===== config.mk =====
export PLATFORM = asap7
export DESIGN_NAME = instr_fetch_unit
export DESIGN_NICKNAME = d
export VERILOG_FILES = /design/src/rtl/instr_fetch_unit.sv
export SDC_FILE = /design/constraint.sdc
export NUM_CORES = 1
export LEC_CHECK = 0
export ABC_CLOCK_PERIOD_IN_PS = 300
export BUFFER_PORTS_ARGS = -buffer_cell BUFx2_ASAP7_75t_R
export CAP_MARGIN = 20
export CORE_UTILIZATION = 30
export CORNER = TC
export DETAILED_ROUTE_END_ITERATION = 16
export PLACE_DENSITY = 0.55
export SLEW_MARGIN = 5
export SYNTH_ARGS = -nofsm -noshare
export SYNTH_HDL_FRONTEND = slang
export SYNTH_SLANG_ARGS = --single-unit

===== constraint.sdc =====
# times in ps, capacitances in fF
create_clock -name clock -period 300 [get_ports clock]
set_clock_uncertainty 20 [all_clocks]
set_input_delay 15 -clock clock [delete_from_list [all_inputs] [get_ports clock]]
set_output_delay 15 -clock clock [all_outputs]
set_load 2 [all_outputs]

===== src/rtl/instr_fetch_unit.sv =====
// Instruction fetch unit: issues program-memory reads on command from the
// microcode sequencer, latches IR/operand, and maintains the program counter.
module instr_fetch_unit #(
    parameter int                ADDR_W    = 8,
    parameter logic [ADDR_W-1:0] PROG_LAST = 8'hFF,
    parameter int                TIMEOUT   = 15
) (
    input  logic              clock,
    input  logic              reset,
    input  logic [1:0]        mcontrol,
    input  logic              PCD,
    output logic [ADDR_W-1:0] mem_addr,
    output logic              mem_rd,
    input  logic [7:0]        mem_rdata,
    input  logic              mem_ack,
    output logic [3:0]        IR_Out,
    output logic [3:0]        IR_Arg,
    output logic [7:0]        operand,
    output logic              busy,
    output logic              done,
    output logic              y,
    output logic              err
);

    localparam logic [2:0] ST_IDLE = 3'd0;
    localparam logic [2:0] ST_REQ  = 3'd1;
    localparam logic [2:0] ST_WAIT = 3'd2;
    localparam logic [2:0] ST_DONE = 3'd3;
    localparam logic [2:0] ST_HOLD = 3'd4;

    localparam logic [1:0] CMD_IDLE  = 2'b00;
    localparam logic [1:0] CMD_INSTR = 2'b01;
    localparam logic [1:0] CMD_OPND  = 2'b10;
    localparam logic [1:0] CMD_JUMP  = 2'b11;

    // Counter holds 0..TIMEOUT-1; the last value is the final WAIT cycle.
    localparam int CNT_W = (TIMEOUT > 1) ? $clog2(TIMEOUT) : 1;
    localparam logic [CNT_W-1:0] CNT_LAST = CNT_W'(TIMEOUT - 1);

    logic [2:0]        state_reg;
    logic [2:0]        state_next;
    logic [ADDR_W-1:0] pc_reg;
    logic [ADDR_W-1:0] mem_addr_reg;
    logic              cmd_opnd_reg;
    logic [7:0]        ir_reg;
    logic [7:0]        operand_reg;
    logic [CNT_W-1:0]  wait_cnt_reg;
    logic              y_reg;
    logic              err_reg;

    logic fetch_accept;
    logic jump_accept;
    logic timeout_hit;

    assign fetch_accept = (state_reg == ST_IDLE) &&
                          ((mcontrol == CMD_INSTR) || (mcontrol == CMD_OPND));
    assign jump_accept  = (state_reg == ST_IDLE) && (mcontrol == CMD_JUMP);
    assign timeout_hit  = (wait_cnt_reg == CNT_LAST);

    always_comb begin
        state_next = state_reg;
        case (state_reg)
            ST_IDLE: begin
                if (jump_accept) begin
                    state_next = ST_DONE;
                end else if (fetch_accept) begin
                    state_next = ST_REQ;
                end
            end
            ST_REQ:  state_next = ST_WAIT;
            ST_WAIT: begin
                if (mem_ack || timeout_hit) begin
                    state_next = ST_DONE;
                end
            end
            ST_DONE: state_next = ST_HOLD;
            ST_HOLD: begin
                // Waiting for the sequencer to drop the command makes a
                // level-held command execute exactly once.
                if (mcontrol == CMD_IDLE) begin
                    state_next = ST_IDLE;
                end
            end
            default: state_next = ST_IDLE;
        endcase
    end

    always_ff @(posedge clock) begin
        if (reset) begin
            state_reg    <= ST_IDLE;
            pc_reg       <= '0;
            mem_addr_reg <= '0;
            cmd_opnd_reg <= 1'b0;
            ir_reg       <= 8'h00;
            operand_reg  <= 8'h00;
            wait_cnt_reg <= '0;
            y_reg        <= 1'b0;
            err_reg      <= 1'b0;
        end else begin
            state_reg <= state_next;

            case (state_reg)
                ST_IDLE: begin
                    if (fetch_accept) begin
                        cmd_opnd_reg <= (mcontrol == CMD_OPND);
                        mem_addr_reg <= pc_reg;
                    end
                end
                ST_REQ: begin
                    wait_cnt_reg <= '0;
                end
                ST_WAIT: begin
                    if (mem_ack) begin
                        if (cmd_opnd_reg) begin
                            operand_reg <= mem_rdata;
                        end else begin
                            ir_reg <= mem_rdata;
                        end
                    end else if (timeout_hit) begin
                        err_reg <= 1'b1;
                    end else begin
                        wait_cnt_reg <= wait_cnt_reg + 1'b1;
                    end
                end
                default: ;
            endcase

            // An accepted jump overrides a coincident increment strobe.
            if (jump_accept) begin
                pc_reg <= ADDR_W'(operand_reg);
            end else if (PCD) begin
                pc_reg <= pc_reg + 1'b1;
            end

            if (PCD && (pc_reg == PROG_LAST)) begin
                y_reg <= 1'b1;
            end
        end
    end

    assign mem_addr = mem_addr_reg;
    assign mem_rd   = (state_reg == ST_REQ) || (state_reg == ST_WAIT);
    assign busy     = (state_reg != ST_IDLE);
    assign done     = (state_reg == ST_DONE);
    assign IR_Out   = ir_reg[7:4];
    assign IR_Arg   = ir_reg[3:0];
    assign operand  = operand_reg;
    assign y        = y_reg;
    assign err      = err_reg;

endmodule


Yosys cells after proc, flatten, opt, wreduce, memory -nomap -nowiden
Cells that the tools add are included.
{"block": "op_classes", "addsub": 2, "multipliers": 0, "div_mod_pow": 0, "order_cmp": 0, "eq_ne": 14, "n_shift": 0, "mux": 10, "bitwise": 2, "n_reduce_logical": 17}
{"cell": "$mux W8", "count": 2}
{"cell": "$pmux W3 S5", "count": 1}
{"cell": "$reduce_and A3 Y1", "count": 5}
{"cell": "$mux W3", "count": 4}
{"cell": "$add A8 B1 Y8 const B", "count": 1}
{"cell": "$eq A8 B8 Y1 const B", "count": 1}
{"cell": "$mux W4", "count": 2}
{"cell": "$ne A2 B2 Y1 const B", "count": 4}
{"cell": "$pmux W4 S2", "count": 1}
{"cell": "$eq A3 B2 Y1 const B", "count": 2}
{"cell": "$add A4 B1 Y4 const B", "count": 1}
{"cell": "$eq A2 B2 Y1 const B", "count": 2}
{"cell": "$eq A4 B4 Y1 const B", "count": 1}
{"cell": "$reduce_bool A2 Y1", "count": 2}
{"cell": "$eq A3 B1 Y1 const B", "count": 1}
{"cell": "$eq A3 B3 Y1 const B", "count": 1}
{"cell": "$logic_and A1 B1 Y1", "count": 3}
{"cell": "$logic_not A3 Y1", "count": 1}
{"cell": "$logic_or A1 B1 Y1", "count": 3}
{"cell": "$ne A3 B3 Y1 const B", "count": 1}
{"cell": "$reduce_bool A3 Y1", "count": 1}
{"cell": "$eq A2 B1 Y1 const B", "count": 1}
{"cell": "$logic_not A2 Y1", "count": 1}
{"cell": "$not A1 Y1", "count": 2}
{"cell": "$reduce_and A2 Y1", "count": 1}
{"block": "word_totals", "register_bits": 42, "latchBits": 0, "mem_bits_rw": 0, "mem_bits_ro": 0, "out_inout_bits": 29, "wordCells": 54, "mem_count": 0}

Depth between registers and ports, before layout
Gate-level depths: netlist (run 1).
{"block": "logic_depth", "depth_word": 6, "depth_mapped": 7, "ltp_nobuf": 5}

Worst setup path after synthesis (run 1)
No wires, ideal clock.
{"block": "synth_path", "path_type": "register to register", "start": "reg state_reg[2]", "end": "reg operand_reg[5], in the netlist operand[5]", "arrival_ps": 216.6, "required_ps": 259.9, "setup_slack_ps": 43.3, "stages_incl_launch_ff": 8, "n_path_buf": 3, "period_less_slack_ps": 256.7, "cell_sequence": "DFFHQNx1 -> BUFx12f -> INVx8 -> OR5x1 -> BUFx6f -> BUFx12f -> NAND2x1 -> OA211x2"}
{"block": "synth_via", "elab_chain_len": 2}
{"item": "from (decl)", "line": "40", "text": "logic [2:0] state_reg;"}
{"item": "from (signal assigned)", "line": "100", "text": "state_reg <= state_next;"}
{"item": "$eq A3 B2 Y1", "line": "102", "text": "case (state_reg)"}
{"item": "$reduce_and A3 Y1 (no source line)"}
{"item": "to (signal assigned)", "line": "115", "text": "operand_reg <= mem_rdata;"}
{"item": "to (decl)", "line": "46", "text": "logic [7:0] operand_reg;"}
Every way passes these cells.
A chain may end at the register's enable or synchronous reset.

Worst setup path in the final report (run 1)
{"block": "layout_path", "start": "reg state_reg[1]", "end": "reg operand_reg[0], in the netlist operand[0]"}
Same word-level chain as after synthesis.

==> flow_metrics.env, run 1 <==
export IMPL_io_buffers=42
export IMPL_hp_class="input pin to flop"
export IMPL_wl_m3_um=268
export IMPL_drt_wl_total_um=607
export IMPL_grt_use_total=0.05035
export IMPL_ios=43
export IMPL_wl_m2_um=261
export IMPL_core_area_um2=101.4
export IMPL_wl_m4_um=55
export IMPL_yosysSeqAreaShare=0.3909
export IMPL_min_path_cells=5
export IMPL_yosys_cell_count_top_type="INVx1"
export IMPL_syn_inst=242
export IMPL_criticalPathCategory="flop to flop"
export IMPL_status="finished, final reports clean"
export IMPL_synthArstFlopShare=0
export IMPL_dp_slack_ps=32.24
export IMPL_htreeDepth=2
export IMPL_ys_warn_count=1
export IMPL_globalplace_congestion=0.5322
export IMPL_synth_xor_area_frac=0.03630
export IMPL_vdd_drop_max_uv=2898
export IMPL_synth_common_cells="INVx1 (45), DFFHQNx1 (42), OA211x2 (26)"
export IMPL_synthAdderAreaFrac=0
export IMPL_clock_latency_ps=58
export IMPL_clock_fmax_mhz=3501
export IMPL_syn_cell_area_um2=31.33
export IMPL_fp_dieH_um=12.22
export IMPL_r2r_cells=6
export IMPL_tightest_slew_ps=75.40
export IMPL_rrSetupSlack_ps=14
export IMPL_cts_sink_count=42
export IMPL_synth_seq_cells=42
export IMPL_slew_headroom=0.7644
export IMPL_finalNetCount=348
export IMPL_critPathCaptureType="flop"
export IMPL_synth_compound_area_frac=0.2234
export IMPL_crit_fanout=16
export IMPL_synth_cell_types=34
export IMPL_clk_path_buf_depth=2
export IMPL_setup_tns_ps=0
export IMPL_via_count=2334
export IMPL_synth_nets=256
export IMPL_drc=0
export IMPL_die_area_um2=149.3
export IMPL_cp_arrival_ps=313
export IMPL_synth_top_area_share=0.3909
export IMPL_cts_root_buffer="BUFx2"
export IMPL_synth_simple_area_share=0.2154
export IMPL_dp_hpwl_um=421.8
export IMPL_fin_crit_sh=0.9520
export IMPL_start_util=0.3089
export IMPL_detail_route_antenna_nets=0
export IMPL_yosysTopAreaCell="DFFHQNx1"
export IMPL_numPlacedInstances=349
export IMPL_rsz0062_at_grt="false"
export IMPL_finalWorstSetupSlack_ps=14.39
export IMPL_post_drt_wl_per_cell_um=1.484
export IMPL_overflow=0
export IMPL_hold_viol=0
export IMPL_path_clk_slew_ps=45
export IMPL_synth_comb_area_leader="compound AO/OA/AOI/OAI gates"
export IMPL_vias_per_cell=5.707
export IMPL_grt_pass1_wl_um=991
export IMPL_r2r_start="state_reg[1]"
export IMPL_drt_iter0_markers=32
export IMPL_yosys_most_used_dff="DFFHQNx1"
export IMPL_leakage_nw=37.09
export IMPL_synth_area_per_cell_um2=0.1295
export IMPL_final_max_slew_viol_count=0
export IMPL_firstDrtPassIters=3
export IMPL_startpoint_type="flop"
export IMPL_synth_area_leaders="DFFHQNx1 (39%), OA211x2 (9.7%), NAND2x1 (6.7%)"
export IMPL_rows=37
export IMPL_grt_max_degree=36
export IMPL_grt_pass1_vias=2219
export IMPL_antenna_cells=0
export IMPL_cts_tree="built"
export IMPL_fin_crit_ps=285.6
export IMPL_p_per_area_nw_per_um2=10330
export IMPL_holdWs_ps=4.259
export IMPL_drive_gt1_frac=0.5045
export IMPL_syn_to_final_growth_pct=28.15
export IMPL_cts_made_buffers=5
export IMPL_finalNonFillerCells=409
export IMPL_die_width_um=12.22
export IMPL_p_total_mw=0.4147
export IMPL_setup_viol=0
export IMPL_worstPathRequired_ps=328
export IMPL_drv_cap=0
export IMPL_r2r_end="operand[0]"
export IMPL_hold_end="pc_reg[4]"
export IMPL_min_delay_start="reset"
[area by class of cell]
class | count | area [um^2]
inverters | 49 | 2.289
clock buffers | 6 | 0.8019
fillers | 553 | 61.27
well taps | 74 | 2.158
clock inverters | 2 | 0.2187
multi-input cells | 136 | 14.90
repair buffers | 100 | 7.494
flip-flops and latches | 42 | 12.29
[cell families after synthesis]
group           count (synthesis)
simple gates                   70
buf+inv                        64
compound gates                 59
flops                          42
xor+xnor                        7
[placed cells by master (no fill, tap or decap)]
| cell | synthesis | layout |
|---|---|---|
| XNOR2x2 | 4 | 4 |
| AOI21x1 | 2 | 2 |
| AO31x2 | 3 | 3 |
| OAI21x1 | 3 | 3 |
| BUFx24 | 0 | 1 |
| BUFx2 | 5 | 95 |
| INVx5 | 0 | 1 |
| INVx6 | 0 | 1 |
| OA21x2 | 5 | 5 |
| NOR2x1 | 11 | 11 |
| AND3x1 | 6 | 5 |
| OA211x2 | 26 | 26 |
| NAND2x1 | 24 | 24 |
| AND4x2 | 2 | 2 |
| AND5x2 | 1 | 1 |
| AND3x2 | 0 | 1 |
| DFFHQNx1 | 42 | 39 |
| OR2x2 | 3 | 3 |
| BUFx3 | 4 | 9 |
| OR5x1 | 3 | 3 |
| AND4x1 | 2 | 2 |
| BUFx6f | 2 | 1 |
| NAND3x1 | 1 | 1 |
| NOR3x1 | 1 | 1 |
| AO21x1 | 16 | 16 |
| XOR2x1 | 1 | 1 |
| AO32x1 | 1 | 1 |
| OA31x2 | 3 | 3 |
| INVx1 | 45 | 45 |
| DFFHQNx2 | 0 | 3 |
| INVx8 | 1 | 1 |
| XOR2x2 | 2 | 2 |
| INVx2 | 3 | 3 |
| AND5x1 | 1 | 1 |
| OR4x1 | 5 | 5 |
| OR3x1 | 6 | 6 |
| AND2x2 | 4 | 4 |
[worst max-delay path, cell delays in order, from the launching register on]
cell and delay, ps:
DFFHQNx2 85, BUFx6f 28, OR5x1 42, BUFx3 34, NAND2x1 17, OA211x2 28, BUFx2 18
[worst max path at each step]
stage / start / to / slack, ps / depth (start not counted)
floorplan: state_reg[2] / operand[5] / 43 / 7
global route: state_reg[0] / mem_rd / 6 / 4
finish: state_reg[1] / operand[0] / 14 / 6
CTS: state_reg[0] / busy / 6 / 3
global placement: state_reg[2] / operand[0] / 32 / 5
detailed placement: state_reg[1] / pc_reg[1] / 32 / 4
[metrics by stage]
step / instance area [um^2] / util
3_3_place_gp: 35.17 / 0.3468
4_1_cts: 39.72 / 0.3916
3_5_place_dp: 35.17 / 0.3468
6_report: 40.15 / 0.3959
5_1_grt: 40.15 / 0.3959
2_1_floorplan: 31.33 / -
[repair_timing]
action | CTS | global route
hold buffers | 48 | 0
resized for setup | 2 | 2
setup buffers | 0 | 4
endpoints found under the setup margin | 2 | 2
endpoints found under the hold margin | 28 | 0
[where the power goes]
part	leakage, nW	switching (mW)	internal (mW)	total (mW)
logic	26.3	0.0503	0.0537	0.104
registers	9.46	0.0100	0.183	0.193
clock network	1.34	0.0632	0.0547	0.118
total	37.1	0.123	0.291	0.415
[metal layers]
| layer | global-route usage | vias to the layer above | share of wire |
|---|---|---|---|
| M4 | 0.02272 | 24 | 0.091 |
| M7 | 0 | - | 0 |
| M6 | 0 | 0 | 0 |
| M2 | 0.1178 | 1216 | 0.43 |
| M3 | 0.09082 | 111 | 0.44 |
| M5 | 0.01658 | 0 | 0.035 |
| M1 | - | 983 | - |
Power figures use the tool's default switching activity.
==> run 2, diff against run 1 <==
--- a/config.mk
+++ b/config.mk
@@ -12,6 +12,8 @@
 export CORNER = TC
 export DETAILED_ROUTE_END_ITERATION = 16
 export PLACE_DENSITY = 0.55
+export RECOVER_POWER = 25
+export SETUP_SLACK_MARGIN = 20.0
 export SLEW_MARGIN = 5
 export SYNTH_ARGS = -nofsm -noshare
 export SYNTH_HDL_FRONTEND = slang
==> run 2 against run 1 <==
  * First-iteration DRC count grew 41%
  * Critical path depth shrank 1
  * Final area grew 0.11%
  * Sequential share of layout area is essentially flat
  * Highest routed layer unchanged
  * Largest cell class unchanged
==> flow_metrics.env, run 2 (same netlist as run 1, synthesis figures left out) <==
export IMPL_status="finished, final reports clean"
export IMPL_vias_per_cell=5.746
export IMPL_worstPathCellList="BUFx3 > AND5x2 > BUFx3 > AND2x2 > OA21x2"
export IMPL_min_path_cells=5
export IMPL_path_clk_slew_ps=45
export IMPL_fp_dieH_um=12.22
export IMPL_grt_max_degree=36
export IMPL_via_count=2327
export IMPL_cts_root_buffer="BUFx2"
export IMPL_io_buffers=42
export IMPL_ios=43
export IMPL_antenna_cells=0
export IMPL_drc=0
export IMPL_syn_to_final_growth_pct=28.29
export IMPL_vdd_drop_max_uv=2722
export IMPL_cts_sink_count=42
export IMPL_critPathSlowestCell="DFFHQNx2"
export IMPL_critPathBufInv=2
export IMPL_die_width_um=12.22
export IMPL_detail_route_antenna_nets=0
export IMPL_p_int_mw=0.2946
export IMPL_hold_end="pc_reg[4]"
export IMPL_dp_slack_ps=32.24
export IMPL_crit_path_frequent_cell="BUFx3"
export IMPL_n_fill_cell=538
export IMPL_dp_hpwl_um=421.8
export IMPL_fin_crit_ps=275.6
export IMPL_die_area_um2=149.3
export IMPL_rows=37
export IMPL_hold_viol=0
export IMPL_grt_pass1_vias=2207
export IMPL_start_util=0.3089
export IMPL_overflow=0
export IMPL_layout_commonest_cell="BUFx2"
export IMPL_post_drt_wl_per_cell_um=1.511
export IMPL_globalplace_congestion=0.5322
export IMPL_hp_class="input pin to flop"
export IMPL_drive_gt1_frac=0.5015
export IMPL_setup_viol=0
export IMPL_grt_use_total=0.05120
export IMPL_criticalPathCategory="flop to flop"
export IMPL_critPathCaptureType="flop"
export IMPL_cts_tree="built"
export IMPL_combPwrFrac=0.261
export IMPL_critPathTopFamily="flip-flops"
export IMPL_finalNetCount=344
export IMPL_clock_latency_ps=58
export IMPL_clk_path_buf_depth=2
export IMPL_rsz0062_at_grt="true"
export IMPL_swShare=0.2968
export IMPL_setup_tns_ps=0
export IMPL_crit_fanout=8
export IMPL_final_cell_mix="BUFx2 (87), INVx1 (45), DFFHQNx1 (39)"
export IMPL_firstDrtPassIters=4
export IMPL_cts_made_buffers=5
export IMPL_slew_headroom=0.7599
export IMPL_clkPwrFrac=0.280
export IMPL_r2r_start="state_reg[2]"
export IMPL_min_delay_start="reset"
export IMPL_r2r_cells=5
export IMPL_grt_pass1_wl_um=1003
export IMPL_core_area_um2=101.4
export IMPL_r2r_end="pc_reg[1]"
export IMPL_leakage_nw=37.25
export IMPL_cp_arrival_ps=302
export IMPL_finalWorstSetupSlack_ps=24.41
export IMPL_clock_fmax_mhz=3629
export IMPL_startpoint_type="flop"
export IMPL_drt_iter0_markers=45
export IMPL_rrSetupSlack_ps=24
export IMPL_drt_wl_total_um=612
export IMPL_p_sw_mw=0.1243
export IMPL_final_max_slew_viol_count=0
export IMPL_tightest_slew_ps=76.82
export IMPL_fin_crit_sh=0.9186
export IMPL_p_per_area_nw_per_um2=10420
export IMPL_worstPathRequired_ps=327
export IMPL_drv_cap=0
export IMPL_pwr_share_seq=0.458
export IMPL_slowest_delay_ps=86
export IMPL_htreeDepth=2
-- run 2: cell count changes in the layout (fill, tap and decap cells not counted) --
cell     previous run  this run
AND3x2              1         0
AND3x4              0         1
BUFx2              95        87
BUFx3               9        11
BUFx6f              1         3
NAND2x1            24        23
NAND2x2             0         1
-- run 2: final cells by class --
class	count	area, um^2	share of cell area
Multi-Input combinational cell	136	15.06	0.3747
Clock buffer	6	0.8019	0.01995
Timing Repair Buffer	96	7.377	0.1835
Sequential cell	42	12.29	0.3058
Inverter	49	2.289	0.05695
Clock inverter	2	0.2187	0.005441
Tap cell	74	2.158	0.05368
-- run 2: layer usage --
metal	vias up	global-route usage	routed length (um)
M1	976	-	-
M2	1224	0.1183	268
M3	105	0.09410	265
M4	22	0.02272	56
M5	0	0.01658	21
M6	0	0	0
M7	-	0	0
-- run 2: worst max path at each step --
stage / startpoint / endpoint / slack, ps / cells after the start
after floorplan: state_reg[2] / operand[5] / 43 / 7
after global placement: state_reg[2] / operand[0] / 32 / 5
after global routing: state_reg[2] / busy / 20 / 3
after CTS: state_reg[2] / busy / 21 / 3
after detailed placement: state_reg[1] / pc_reg[1] / 32 / 4
final: state_reg[2] / pc_reg[1] / 24 / 5
-- run 2: what timing repair did --
| action | 4_1_cts | 5_1_grt |
|---|---|---|
| endpoints found under the hold margin | 28 | 0 |
| gates resized for setup | 5 | 7 |
| setup buffers | 5 | 3 |
| hold buffers | 40 | 0 |
| pin swaps | 0 | 1 |
| endpoints found under the setup margin | 2 | 3 |
-- run 2: power groups by stage --
stage | Clock [mW] | Sequential [mW] | Combinational, mW
finish | 0.117 | 0.192 | 0.110
floorplan | 0 | 0.196 | 0.0775
CTS | 0.119 | 0.192 | 0.104
global placement | 0 | 0.201 | 0.0881
global route | 0.124 | 0.193 | 0.115
detailed placement | 0 | 0.201 | 0.0884
-- run 2: through the flow --
| step | hold WS, ps | util | instance area, um^2 | total power, mW | std cells |
|---|---|---|---|---|---|
| after CTS | 2.987 | 0.3910 | 39.66 | 0.4151 | 402 |
| after global routing | 3.024 | 0.3963 | 40.20 | 0.4323 | 405 |
| final | 4.616 | 0.3963 | 40.20 | 0.4190 | 405 |
| after floorplan | 6.863 | - | 31.33 | 0.2737 | 242 |
| after global placement | 25.25 | 0.3468 | 35.17 | 0.2891 | 349 |
| after detailed placement | 25.05 | 0.3468 | 35.17 | 0.2894 | 349 |
-- run 2: worst reg2reg max path, stage delays in order, from the launching register on --
cell      delay [ps]
DFFHQNx2          86
BUFx3             30
AND5x2            53
BUFx3             33
AND2x2            22
OA21x2            20
==> run 3, diff against run 2 <==
--- a/config.mk
+++ b/config.mk
@@ -5,16 +5,18 @@
 export SDC_FILE = /design/constraint.sdc
 export NUM_CORES = 1
 export LEC_CHECK = 0
+export ABC_AREA = 1
 export ABC_CLOCK_PERIOD_IN_PS = 300
 export BUFFER_PORTS_ARGS = -buffer_cell BUFx2_ASAP7_75t_R
 export CAP_MARGIN = 20
 export CORE_UTILIZATION = 30
 export CORNER = TC
 export DETAILED_ROUTE_END_ITERATION = 16
+export MAX_ROUTING_LAYER = M5
 export PLACE_DENSITY = 0.55
 export RECOVER_POWER = 25
 export SETUP_SLACK_MARGIN = 20.0
-export SLEW_MARGIN = 5
+export SLEW_MARGIN = 30
 export SYNTH_ARGS = -nofsm -noshare
 export SYNTH_HDL_FRONTEND = slang
 export SYNTH_SLANG_ARGS = --single-unit
==> run 3 against run 2 <==
  * Non-clock buffer count rose by 1
  * Utilization fell by 0.19 points
  * Setup slack improved by 4.4 ps
  * Via count fell by 1.5%
  * Critical endpoint is now busy
  * Largest power group unchanged
==> flow_metrics.env, run 3 <==
export IMPL_status="finished, final reports clean"
export IMPL_layout_commonest_cell="BUFx2"
export IMPL_leakage_nw=37.29
export IMPL_die_width_um=12.49
export IMPL_final_cell_mix="BUFx2 (84), INVx1 (51), DFFHQNx1 (41)"
export IMPL_synthArstFlopShare=0
export IMPL_ys_warn_count=1
export IMPL_setup_viol=0
export IMPL_rsz0062_at_grt="true"
export IMPL_dp_hpwl_um=446.8
export IMPL_fin_crit_ps=271.2
export IMPL_grt_pass1_wl_um=998
export IMPL_post_drt_wl_per_cell_um=1.391
export IMPL_synth_seq_cells=42
export IMPL_clock_latency_ps=57
export IMPL_final_max_slew_viol_count=0
export IMPL_p_per_area_nw_per_um2=10720
export IMPL_grt_use_total=0.06515
export IMPL_p_sw_mw=0.1441
export IMPL_cts_made_buffers=5
export IMPL_die_area_um2=155.9
export IMPL_fp_dieH_um=12.49
export IMPL_drt_wl_total_um=598
export IMPL_synth_area_leaders="DFFHQNx1 (37%), AOI21x1 (14%), OAI21x1 (8.8%)"
export IMPL_via_count=2292
export IMPL_syn_to_final_growth_pct=27.84
export IMPL_pwr_share_seq=0.442
export IMPL_io_buffers=42
export IMPL_holdWs_ps=1.808
export IMPL_drive_gt1_frac=0.3757
export IMPL_ios=43
export IMPL_clkPwrFrac=0.282
export IMPL_grt_pass1_vias=2288
export IMPL_yosysTopAreaCell="DFFHQNx1"
export IMPL_vias_per_cell=5.330
export IMPL_synth_cell_types=25
export IMPL_worstPathRequired_ps=265
export IMPL_synth_area_per_cell_um2=0.1274
export IMPL_firstDrtPassIters=2
export IMPL_grt_max_degree=23
export IMPL_syn_inst=259
export IMPL_slew_headroom=0.6935
export IMPL_p_int_mw=0.3079
export IMPL_critPathCaptureType="output pin"
export IMPL_cts_sink_count=42
export IMPL_globalplace_congestion=0.5539
export IMPL_yosys_cell_count_top_type="INVx1"
export IMPL_rows=38
export IMPL_combPwrFrac=0.276
export IMPL_synth_common_cells="INVx1 (52), DFFHQNx1 (42), AOI21x1 (40)"
export IMPL_place_area_um2=37.03
export IMPL_cts_root_buffer="BUFx2"
export IMPL_p_total_mw=0.4520
export IMPL_hold_viol=0
export IMPL_cts_tree="built"
export IMPL_drc=0
export IMPL_criticalPathCategory="flop to output pin"
export IMPL_crit_fanout=4
export IMPL_drv_cap=0
export IMPL_fin_area_um2=42.18
export IMPL_vdd_drop_max_uv=4139
export IMPL_clk_path_buf_depth=2
export IMPL_synth_nets=273
export IMPL_syn_cell_area_um2=33.00
export IMPL_yosysSeqAreaShare=0.3712
export IMPL_overflow=0
export IMPL_yosys_most_used_dff="DFFHQNx1"
export IMPL_detail_route_antenna_nets=0
export IMPL_hp_class="input pin to flop"
export IMPL_swShare=0.3188
export IMPL_path_clk_slew_ps=45
export IMPL_antenna_cells=0
export IMPL_cp_arrival_ps=236
export IMPL_tightest_slew_ps=98.07
export IMPL_core_area_um2=106.9
export IMPL_start_util=0.3086
export IMPL_drt_iter0_markers=35
export IMPL_htreeDepth=2
export IMPL_setup_tns_ps=0
export IMPL_finalNetCount=367
export IMPL_clock_fmax_mhz=3687
export IMPL_synth_top_area_share=0.3712
export IMPL_startpoint_type="flop"
export IMPL_fin_crit_sh=0.9040
-- run 3: final timing paths --
kind	from	slack, ps	endpoint	cells past startpoint
hold reg to reg	ir_reg[2]	31	ir_reg[2]	1
setup / recovery	state_reg[0]	29	busy	4
setup reg to reg	state_reg[0]	33	cmd_opnd_reg	6
hold / removal	reset	2	state_reg[2]	4
-- run 3: routing by layer --
| layer | wire, um | vias up | track usage |
|---|---|---|---|
| M4 | 29 | 23 | 0.01492 |
| M6 | 0 | 0 | - |
| M1 | - | 1008 | - |
| M2 | 252 | 1190 | 0.1125 |
| M7 | 0 | - | - |
| M5 | 24 | 0 | 0.01624 |
| M3 | 291 | 71 | 0.09992 |
-- run 3: cell families after synthesis --
group | Yosys count | share of synthesized area
compound gates | 91 | 0.3124
buf+inv | 63 | 0.1228
simple gates | 62 | 0.1887
flops | 42 | 0.3712
xor+xnor | 1 | 0.004861
-- run 3: layout make-up --
class | instances | area (um^2)
Inverter | 53 | 2.391
Timing Repair Buffer | 97 | 7.509
Fill cell | 578 | 64.75
Clock buffer | 7 | 1.006
Sequential cell | 42 | 12.26
Tap cell | 76 | 2.216
Multi-Input combinational cell | 154 | 16.69
Clock inverter | 1 | 0.1021
-- run 3: per-stage QoR --
step                      std cells  utilization  worst slack [ps]
after global routing            430       0.3945             16.83
after detailed placement        372       0.3463             23.19
after global placement          372       0.3463             25.77
after floorplan                 259            -             18.38
after CTS                       424       0.3883             19.19
final                           430       0.3945             28.80
-- run 3: what timing repair did --
action,CTS,global route
setup buffers,7,6
gates resized for setup,1,1
endpoints found under the hold margin,33,0
gates cloned,0,0
pin swaps,2,2
setup endpoints to repair,14,13
hold buffers,37,0
-- run 3: power groups by stage --
stage	registers [mW]	logic [mW]	clock network (mW)
after floorplan	0.207	0.0897	0
after global placement	0.208	0.109	0
after detailed placement	0.209	0.109	0
after CTS	0.201	0.120	0.129
after global routing	0.201	0.132	0.134
final	0.200	0.125	0.128
-- run 3: critical path, stage by stage (launching register included) --
cell and delay, ps:
DFFHQNx1 79, NAND2x2 27, NOR2x1 26, INVx1 22
BUFx2 26
